## src/rtl/loader_pkg.sv

```systemverilog
// Shared types and constants for the program loader: FSM states, error codes,
// stream/word widths and a byte-sum helper used by the read-back check.
package loader_pkg;

    localparam int BYTE_W         = 8;
    localparam int WORD_W         = 32;
    localparam int BYTES_PER_WORD = WORD_W / BYTE_W;

    typedef enum logic [3:0] {
        ST_IDLE,
        ST_LEN_HI,
        ST_LEN_LO,
        ST_DATA,
        ST_WRITE,
        ST_CHECK,
        ST_VERIFY,
        ST_DONE,
        ST_ERROR
    } loaderState_e;

    localparam logic [1:0] ERR_NONE    = 2'd0;
    localparam logic [1:0] ERR_LEN     = 2'd1;
    localparam logic [1:0] ERR_CSUM    = 2'd2;
    localparam logic [1:0] ERR_TIMEOUT = 2'd3;

    // Mod-256 sum of the four bytes of a word, matching the frame checksum rule.
    function automatic logic [BYTE_W-1:0] byteSum(input logic [WORD_W-1:0] w);
        return w[31:24] + w[23:16] + w[15:8] + w[7:0];
    endfunction

endpackage

```

## src/rtl/loader_word_assembler.sv

```systemverilog
// Big-endian byte-to-word assembler: shifts bytes in MSB first and flags the
// byte that completes a word.
module loader_word_assembler
    import loader_pkg::*;
(
    input  logic              clk_i,
    input  logic              reset_i,
    input  logic              clear_i,
    input  logic              shiftEn_i,
    input  logic [BYTE_W-1:0] byte_i,
    output logic [WORD_W-1:0] word_o,
    output logic              wordFull_o
);

    logic [1:0]        count_q, count_d;
    logic [WORD_W-1:0] shift_q, shift_d;

    always_comb begin
        count_d = count_q;
        shift_d = shift_q;
        if (clear_i) begin
            count_d = 2'd0;
            shift_d = '0;
        end else if (shiftEn_i) begin
            count_d = count_q + 2'd1;
            shift_d = {shift_q[WORD_W-BYTE_W-1:0], byte_i};
        end
    end

    always_ff @(posedge clk_i) begin
        if (reset_i) begin
            count_q <= 2'd0;
            shift_q <= '0;
        end else begin
            count_q <= count_d;
            shift_q <= shift_d;
        end
    end

    // Pulses with the 4th byte; the full word is visible from the next cycle.
    assign word_o     = shift_q;
    assign wordFull_o = shiftEn_i && (count_q == 2'd3);

endmodule

```

## src/rtl/program_loader.sv

```systemverilog
// Loads a framed byte stream (length, big-endian words, checksum) into memory.
// Define LOADER_VERIFY_EN to add a read-back pass that re-checks the checksum.
module program_loader
    import loader_pkg::*;
#(
    parameter logic [31:0] BASE_ADDR      = 32'h0,
    parameter int          MAX_WORDS      = 256,
    parameter int          TIMEOUT_CYCLES = 1000000
) (
    input  logic        clk,
    input  logic        reset,
    input  logic        start,
    input  logic [7:0]  byte_in,
    input  logic        byte_valid,
    output logic        byte_ready,
    output logic [31:0] Address,
    output logic [31:0] Write_data,
    output logic        MemRead,
    output logic        MemWrite,
    input  logic [31:0] Mem_data,
    output logic        busy,
    output logic        done,
    output logic        error,
    output logic [1:0]  error_code
);

    loaderState_e state_q, state_d;
    logic [15:0]  len_q, len_d;
    logic [15:0]  idx_q, idx_d;
    logic [7:0]   sum_q, sum_d;
    logic [31:0]  timer_q, timer_d;
    logic         done_q, done_d;
    logic         error_q, error_d;
    logic [1:0]   errCode_q, errCode_d;

    logic         accept;
    logic         restart;
    logic         timeoutHit;
    logic [15:0]  lenFull;
    logic [31:0]  word;
    logic         wordFull;

`ifdef LOADER_VERIFY_EN
    logic [7:0]   verifySum_q, verifySum_d;
`else
    logic         unusedMemData;
    assign unusedMemData = ^Mem_data;
`endif

    assign byte_ready = (state_q == ST_LEN_HI) || (state_q == ST_LEN_LO) ||
                        (state_q == ST_DATA)   || (state_q == ST_CHECK);
    assign accept     = byte_valid && byte_ready;
    assign restart    = start && ((state_q == ST_IDLE) || (state_q == ST_DONE) ||
                                  (state_q == ST_ERROR));
    assign lenFull    = {len_q[15:8], byte_in};

    loader_word_assembler u_assembler (
        .clk_i      (clk),
        .reset_i    (reset),
        .clear_i    (restart),
        .shiftEn_i  (accept && (state_q == ST_DATA)),
        .byte_i     (byte_in),
        .word_o     (word),
        .wordFull_o (wordFull)
    );

    always_comb begin
        state_d    = state_q;
        len_d      = len_q;
        idx_d      = idx_q;
        sum_d      = sum_q;
        timer_d    = timer_q;
        done_d     = done_q;
        error_d    = error_q;
        errCode_d  = errCode_q;
        timeoutHit = 1'b0;
        MemWrite   = 1'b0;
        MemRead    = 1'b0;
        Address    = BASE_ADDR;
        Write_data = '0;
`ifdef LOADER_VERIFY_EN
        verifySum_d = verifySum_q;
`endif

        // The idle counter only runs while waiting on the stream; WRITE holds it.
        if (byte_ready) begin
            if (accept) begin
                timer_d = '0;
            end else if (TIMEOUT_CYCLES != 0) begin
                timer_d    = timer_q + 32'd1;
                timeoutHit = (timer_d == 32'(TIMEOUT_CYCLES));
            end
        end

        case (state_q)
            ST_IDLE, ST_DONE, ST_ERROR: begin
                if (start) begin
                    state_d   = ST_LEN_HI;
                    done_d    = 1'b0;
                    error_d   = 1'b0;
                    errCode_d = ERR_NONE;
                    idx_d     = '0;
                    sum_d     = '0;
                    timer_d   = '0;
                end
            end
            ST_LEN_HI: begin
                if (accept) begin
                    len_d   = {byte_in, len_q[7:0]};
                    state_d = ST_LEN_LO;
                end
            end
            ST_LEN_LO: begin
                if (accept) begin
                    len_d = lenFull;
                    if (32'(lenFull) > 32'(MAX_WORDS)) begin
                        state_d   = ST_ERROR;
                        error_d   = 1'b1;
                        errCode_d = ERR_LEN;
                    end else if (lenFull == 16'd0) begin
                        state_d = ST_CHECK;
                    end else begin
                        state_d = ST_DATA;
                    end
                end
            end
            ST_DATA: begin
                if (accept) begin
                    sum_d = sum_q + byte_in;
                    if (wordFull) begin
                        state_d = ST_WRITE;
                    end
                end
            end
            ST_WRITE: begin
                MemWrite   = 1'b1;
                Address    = BASE_ADDR + {14'd0, idx_q, 2'b00};
                Write_data = word;
                idx_d      = idx_q + 16'd1;
                state_d    = (idx_d == len_q) ? ST_CHECK : ST_DATA;
            end
            ST_CHECK: begin
                if (accept) begin
                    if (byte_in != sum_q) begin
                        state_d   = ST_ERROR;
                        error_d   = 1'b1;
                        errCode_d = ERR_CSUM;
                    end else begin
`ifdef LOADER_VERIFY_EN
                        state_d     = ST_VERIFY;
                        idx_d       = '0;
                        verifySum_d = '0;
`else
                        state_d = ST_DONE;
                        done_d  = 1'b1;
`endif
                    end
                end
            end
`ifdef LOADER_VERIFY_EN
            // One read per word, then a single compare cycle against the stream sum.
            ST_VERIFY: begin
                if (idx_q != len_q) begin
                    MemRead     = 1'b1;
                    Address     = BASE_ADDR + {14'd0, idx_q, 2'b00};
                    verifySum_d = verifySum_q + byteSum(Mem_data);
                    idx_d       = idx_q + 16'd1;
                end else if (verifySum_q == sum_q) begin
                    state_d = ST_DONE;
                    done_d  = 1'b1;
                end else begin
                    state_d   = ST_ERROR;
                    error_d   = 1'b1;
                    errCode_d = ERR_CSUM;
                end
            end
`endif
            default: begin
                state_d = ST_IDLE;
            end
        endcase

        if (timeoutHit) begin
            state_d   = ST_ERROR;
            error_d   = 1'b1;
            errCode_d = ERR_TIMEOUT;
        end
    end

    always_ff @(posedge clk) begin
        if (reset) begin
            state_q   <= ST_IDLE;
            len_q     <= '0;
            idx_q     <= '0;
            sum_q     <= '0;
            timer_q   <= '0;
            done_q    <= 1'b0;
            error_q   <= 1'b0;
            errCode_q <= ERR_NONE;
        end else begin
            state_q   <= state_d;
            len_q     <= len_d;
            idx_q     <= idx_d;
            sum_q     <= sum_d;
            timer_q   <= timer_d;
            done_q    <= done_d;
            error_q   <= error_d;
            errCode_q <= errCode_d;
        end
    end

`ifdef LOADER_VERIFY_EN
    always_ff @(posedge clk) begin
        if (reset) begin
            verifySum_q <= '0;
        end else begin
            verifySum_q <= verifySum_d;
        end
    end
`endif

    assign busy       = !((state_q == ST_IDLE) || (state_q == ST_DONE) || (state_q == ST_ERROR));
    assign done       = done_q;
    assign error      = error_q;
    assign error_code = errCode_q;

endmodule
```

## config.mk

```make
export PLATFORM = asap7
export DESIGN_NAME = program_loader
export DESIGN_NICKNAME = d
export VERILOG_FILES = /design/src/rtl/loader_pkg.sv /design/src/rtl/loader_word_assembler.sv /design/src/rtl/program_loader.sv
export SDC_FILE = /design/constraint.sdc
export NUM_CORES = 1
export LEC_CHECK = 0
export BUFFER_PORTS_ARGS = -buffer_cell BUFx2_ASAP7_75t_R
export CORE_MARGIN = 1.2
export CORE_UTILIZATION = 45
export CORNER = BC
export DETAILED_ROUTE_END_ITERATION = 12
export PLACE_DENSITY = 0.64
export SLEW_MARGIN = 30
export SYNTH_ARGS = -nofsm -noshare
export SYNTH_HDL_FRONTEND = slang
export SYNTH_SLANG_ARGS = --single-unit
```

## constraint.sdc

```tcl
# times in ps, capacitances in fF
create_clock -name clk -period 330 [get_ports clk]
set_input_delay 16.5 -clock clk [delete_from_list [all_inputs] [get_ports clk]]
set_output_delay 16.5 -clock clk [all_outputs]
set_load 5 [all_outputs]
```

==> results of run 1 <==
## registers in the layout (all words and copies together) (netlist names)
register,flops
timer_q,32
u_assembler.word_o,32
idx_q,16
len_q,16
sum_q,8
state_q,4
error_code,2
u_assembler.count_q,2
done,1
error,1
## power groups by stage
stage	clock, mW	combinational (mW)	sequential (mW)
finish	0.741	0.706	0.651
floorplan	0	0.635	0.648
global placement	0	0.694	0.667
global route	0.762	0.740	0.653
CTS	0.745	0.705	0.650
detailed placement	0	0.697	0.667
## routing by layer
layer,global-route usage [%],vias to the layer above,share of wire [%]
M7,0,-,0
M6,0,0,0
M5,1.60,0,2.3
M4,2.57,64,9.3
M3,16.9,429,48
M2,20.2,4176,41
M1,-,3062,-
## timing repair
item / 4_1_cts / 5_1_grt
endpoints found under the hold margin: 46 / 1
endpoints found under the setup margin: 0 / 0
hold buffers: 18 / 1
## critical path, delay by kind of cell, from the launching register on
kind / cells / cell delay, ps
AO/OA/AOI/OAI: 1 / 26
XOR/XNOR: 1 / 27
buffers and inverters: 1 / 22
flip-flops: 1 / 44
AND/OR/NAND/NOR: 6 / 182
## per-stage QoR
stage,utilization (%),hold slack [ps]
2_1_floorplan,-,27.6
6_report,53.2,0.547
3_3_place_gp,49.2,36.4
3_5_place_dp,49.2,36.7
4_1_cts,53.1,0.384
5_1_grt,53.2,0.793
## synthesized netlist by cell type (5+ instances only)
master,n,share of area [%]
DFFHQNx1,114,32
INVx1,83,3.5
NAND2x1,83,7.0
BUFx2,70,4.9
AND2x2,61,5.1
NOR2x1,60,5.0
OA211x2,57,6.4
OA21x2,50,4.9
OR3x1,45,3.8
AND3x1,37,3.1
AO21x1,34,2.9
OR4x1,27,2.6
AOI21x1,20,2.2
XNOR2x2,16,2.5
XOR2x2,15,2.3
OR5x1,13,1.5
OAI21x1,11,1.2
OR2x2,11,0.92
AND4x1,8,0.78
BUFx3,8,0.67
FAx1,6,1.2
NOR3x1,5,0.77
## final cells by class
class	instances	area share, %
repair buffers	125	8.22
tie cells	17	0.623
inverters	83	3.04
clock buffers	20	3.92
clock inverters	12	2.43
flip-flops and latches	114	27.8
multi-input cells	589	51.2
well taps	110	2.69
## cell families (layout without fill, tap and decap cells)
group           after synthesis  in the layout  share of synthesized area [%]
xor+xnor                     32             32                           4.95
buf+inv                     162            240                           9.21
fa+ha+maj                     6              6                           1.18
other cells                   1             17                         0.0420
flops                       114            114                           31.9
compound gates              193            193                           21.0
simple gates                358            358                           31.7
## worst paths after layout
| check | startpoint | endpoint | slack (ps) | cells after the start |
|---|---|---|---|---|
| setup / recovery | timer_q[1] | state_q[1] | 22 | 9 |
| hold / removal | reset | idx_q[3] | 0.5 | 3 |
| setup reg to reg | timer_q[1] | state_q[1] | 22 | 9 |
| hold reg to reg | error | error | 37 | 1 |
==> reports/qor.csv, run 1 <==
metric,value,unit
status,"finished, final reports clean",
core_region_area,225,um2
worstPathArrival,366,ps
die-area,310,um2
drtIter0Drc,166,
max_stage_delay,44,ps
start_util,46.3,%
std_cell_rows,55,
yosysWarnings,1,
seq_area,33.2,um2
wl_m2,886,um
rsz0062_at_grt,no,
worstMarginPinSlew,140,ps
timing.final.ws_setup,22.1,ps
total_power,2.10,mW
setup_viol,0,
vias_per_cell,7.23,
clkTransAtPathRegs,12,ps
seqPwrFrac,31.0,%
syn_inst,866,
synth_cell_type_count,39,
ys_ff_latch,114,
hold_viol,0,
slew-limit-headroom,56.4,%
clock_sinks,114,
grt_max_degree,51,
swShare,36.2,%
diodes,0,
p_per_area,17600,nW/um2
ioPinCount,116,
wire_per_inst,2.03,um
cts_buffer_depth,2,
cts_root_buffer,BUFx4,
power.net_switching,0.758,mW
ys_seq_area_share,31.9,%
maxCapViolCount,0,
syn_area_per_cell,0.120,um2
gr-usage-all-layers,8.48,%
wl_m3,1.04,mm
die_w,17.6,um
drive_above_1_share,39.4,%
critPathKind,register to register,
finalCritPeriodShare,93.3,%
areaGrowthSynthToFinish,14.8,%
final_area,119,um2
cpMaxStageDelayCell,DFFHQNx1,
grt_pass1_vias,6814,
required,388,ps
post_cts_resize_count,0,
cts_tree,built,
htree_num_levels,4,
clk_latency,63,ps
crit_fanout,7,
finClkSkew,4.39,ps
finalMaxSlewViolations,0,
port_buffers,66,
drtPass1Iterations,4,
tns,0,ps
dp_cells,1019,
min_period,308,ps
numCtsBuffers,17,
nets,997,
worst_setup_path_end_kind,register,
m4_length,202,um
crit_path_start_kind,register,
wirelength,2.17,mm
p_clk_share,35.3,%
crit_chain,"OR5x1, OR4x2, BUFx3, NOR2x1, XNOR2x2, OR5x1, OR4x2, AND2x4, OA211x2",
grt_pass1_wl,3.40,mm
ir_worst_vdd,0.00664,V
power_leakage,81.0,nW
layout_common_cells,"114 x DFFHQNx1, 85 x BUFx2, 83 x INVx1, 83 x NAND2x1, 61 x AND2x2",
dpl.hpwl,1.51,mm
drcViolationCount,0,
yosys_most_used_dff,DFFHQNx1,
fill_cells,1190,
p_int,1.34,mW
grt_overflow,0,
postSynth.asyncResetShare,0,%
chipHeight,17.6,um
multiInputGateArea,61.2,um2
place_congestion,0.559,
vias,7731,
max_freq,3.25,GHz
final_cells,1070,
combPwrFrac,33.7,%
netlist_area,104,um2
worstHoldPathType,input pin to register,
post-place-ws,21.0,ps
final_common_cell,DFFHQNx1,
ant_nets,0,
post_dp_cell_area,110,um2
postCtsSetupBuffers,0,
(Power assumes the default switching activity.)
==> run 2, diff against run 1 <==
Settings changed: GPL_TIMING_DRIVEN set to 0, RECOVER_POWER set to 50.
==> reports/qor.csv, run 2 (same netlist as run 1, synthesis figures left out) <==
metric,value,unit,change
r2r_slack,5,ps,was 22 ps
port_buffers,64,,was 66
status,"finished, final reports clean",,unchanged
ant_nets,0,,unchanged
ff2ff_path_depth,10,,was 9
max_stage_delay,44,ps,about the same
power_leakage,83.0,nW,was 81.0 nW
required,388,ps,about the same
hold_viol,0,,unchanged
cp.depth,10,,was 9
combPwrFrac,35.2,%,was 33.7%
crit_family,simple AND/OR/NAND/NOR gates,,unchanged
drive_above_1_share,42.1,%,was 39.4%
nets,1040,,was 997
rsz0062_at_grt,no,,unchanged
drtIter0Drc,215,,was 166
layout_common_cells,"153 x BUFx2, 114 x DFFHQNx1, 83 x NAND2x1, 82 x INVx1, 61 x AND2x2",,"was 114 x DFFHQNx1, 85 x BUFx2, 83 x INVx1, 83 x NAND2x1, 61 x AND2x2"
wl_m2,967,um,was 886 um
setup_viol,0,,unchanged
final_cells,1113,,"was 1,070"
htree_num_levels,4,,unchanged
clkTransAtPathRegs,11,ps,was 12 ps
critPathLaunch,timer_q[0],,was timer_q[1]
cts_tree,built,,unchanged
final_common_cell,BUFx2,,was DFFHQNx1
crit_fanout,10,,was 7
final_area,121,um2,was 119 um2
clk_latency,63,ps,about the same
vias,7965,,"was 7,731"
cpMaxStageDelayCell,DFFHQNx1,,unchanged
min_period,325,ps,was 308 ps
worstMarginPinSlew,75.4,ps,was 140 ps
critPathKind,register to register,,unchanged
areaGrowthSynthToFinish,16.7,%,was 14.8%
wire_per_inst,2.08,um,was 2.03 um
die-area,310,um2,unchanged
swShare,34.3,%,was 36.2%
numCtsBuffers,17,,unchanged
wirelength,2.32,mm,was 2.17 mm
ir_worst_vdd,0.00631,V,was 0.00664 V
grt_pass1_vias,6926,,"was 6,814"
worstHoldPathType,input pin to register,,unchanged
seqPwrFrac,29.2,%,was 31.0%
worstPathArrival,383,ps,was 366 ps
cts_root_buffer,BUFx4,,unchanged
dpl.hpwl,1.68,mm,was 1.51 mm
die_w,17.6,um,unchanged
wl_m3,1.10,mm,was 1.04 mm
crit_path_start_kind,register,,unchanged
core_region_area,225,um2,unchanged
place_congestion,0.553,,was 0.559
p_clk_share,35.6,%,was 35.3%
p_int,1.42,mW,was 1.34 mW
chipHeight,17.6,um,unchanged
drcViolationCount,0,,unchanged
clock_sinks,114,,unchanged
finalCritPeriodShare,98.5,%,was 93.3%
cts_buffer_depth,2,,unchanged
grt_max_degree,17,,was 51
timing.final.ws_setup,4.84,ps,was 22.1 ps
ioPinCount,116,,unchanged
finClkSkew,4.72,ps,was 4.39 ps
whs_path_depth,4,,was 3
grt_overflow,0,,unchanged
post-place-ws,-2.24,ps,was 21.0 ps
worst_setup_path_end_kind,register,,unchanged
post_dp_cell_area,113,um2,was 110 um2
p_per_area,17800,nW/um2,"was 17,600 nW/um2"
tns,0,ps,unchanged
power.net_switching,0.743,mW,was 0.758 mW
start_util,46.3,%,unchanged
min_from,byte_in[0],,was reset
vias_per_cell,7.16,,was 7.23
gr-usage-all-layers,9.02,%,was 8.48%
std_cell_rows,55,,unchanged
grt_pass1_wl,3.56,mm,was 3.40 mm
cp.buffers_inverters,2,,was 1
reg2reg_from,timer_q[0],,was timer_q[1]
max_freq,3.08,GHz,was 3.25 GHz
maxCapViolCount,0,,unchanged
drtPass1Iterations,4,,unchanged
fill_cells,1243,,"was 1,190"
dp_cells,1056,,"was 1,019"
crit_chain,"OR5x1, BUFx3, OR4x2, BUFx6f, NOR2x1, XNOR2x2, OR5x1, OR4x2, AND2x4, OA211x2",,"was OR5x1, OR4x2, BUFx3, NOR2x1, XNOR2x2, OR5x1, OR4x2, AND2x4, OA211x2"
slew-limit-headroom,76.4,%,was 56.4%
m4_length,207,um,was 202 um
finalMaxSlewViolations,0,,unchanged
diodes,0,,unchanged
run 2: layer usage:
metal / share of wire [%] / GRT usage (%) / vias to the layer above
M7: 0 / 0 / -
M6: 0 / 0 / 0
M5: 1.9 / 1.62 / 0
M4: 8.9 / 2.33 / 66
M3: 47 / 17.6 / 456
M2: 42 / 22.3 / 4294
M1: - / - / 3149
run 2: stage by stage:
| step | power, mW | hold WS (ps) | util, % |
|---|---|---|---|
| 5_1_grt | 2.22 | 1.67 | 54.1 |
| 6_report | 2.17 | 2.18 | 54.1 |
| 4_1_cts | 2.16 | 1.14 | 53.9 |
| 3_3_place_gp | 1.39 | 36.2 | 50.2 |
| 3_5_place_dp | 1.39 | 36.7 | 50.2 |
| 2_1_floorplan | 1.28 | 27.6 | - |
run 2: worst reg2reg max path: cells and delay by family (launching register included):
family | cells | stage delay [ps]
AOI/OAI and AO/OA | 1 | 27
buffers and inverters | 2 | 40
and+or+nand+nor | 6 | 185
DFF | 1 | 44
xor gates and xnor gates | 1 | 27
run 2: timing repair:
| action | CTS | global route |
|---|---|---|
| resized for setup | 2 | 1 |
| setup buffers | 0 | 5 |
| hold endpoints to repair | 35 | 0 |
| setup endpoints to repair | 30 | 34 |
| hold buffers | 20 | 0 |
| pin swaps | 0 | 0 |
run 2: final timing paths:
check | to
worst max-delay path | state_q[1]
worst min-delay path | sum_q[0]
worst max register to register | state_q[1]
worst min register to register | error
run 2: cell type report:
class	instances	area, um2	share of cell area [%]
plain buffers	79	5.96	4.91
clock buffers	23	5.58	4.60
clock inverters	9	1.27	1.04
inverters	83	3.66	3.01
multi-input cells	589	61.2	50.4
flip-flops and latches	114	33.2	27.4
well taps	110	3.21	2.64
tie cells	17	0.744	0.612
repair buffers	89	6.56	5.40
run 2: power by group through the flow:
stage / Combinational (mW) / Sequential [mW] / Clock, mW
after floorplan: 0.635 / 0.648 / 0
after global placement: 0.741 / 0.652 / 0
after detailed placement: 0.743 / 0.652 / 0
after CTS: 0.751 / 0.636 / 0.774
after global routing: 0.795 / 0.636 / 0.791
final: 0.762 / 0.634 / 0.771
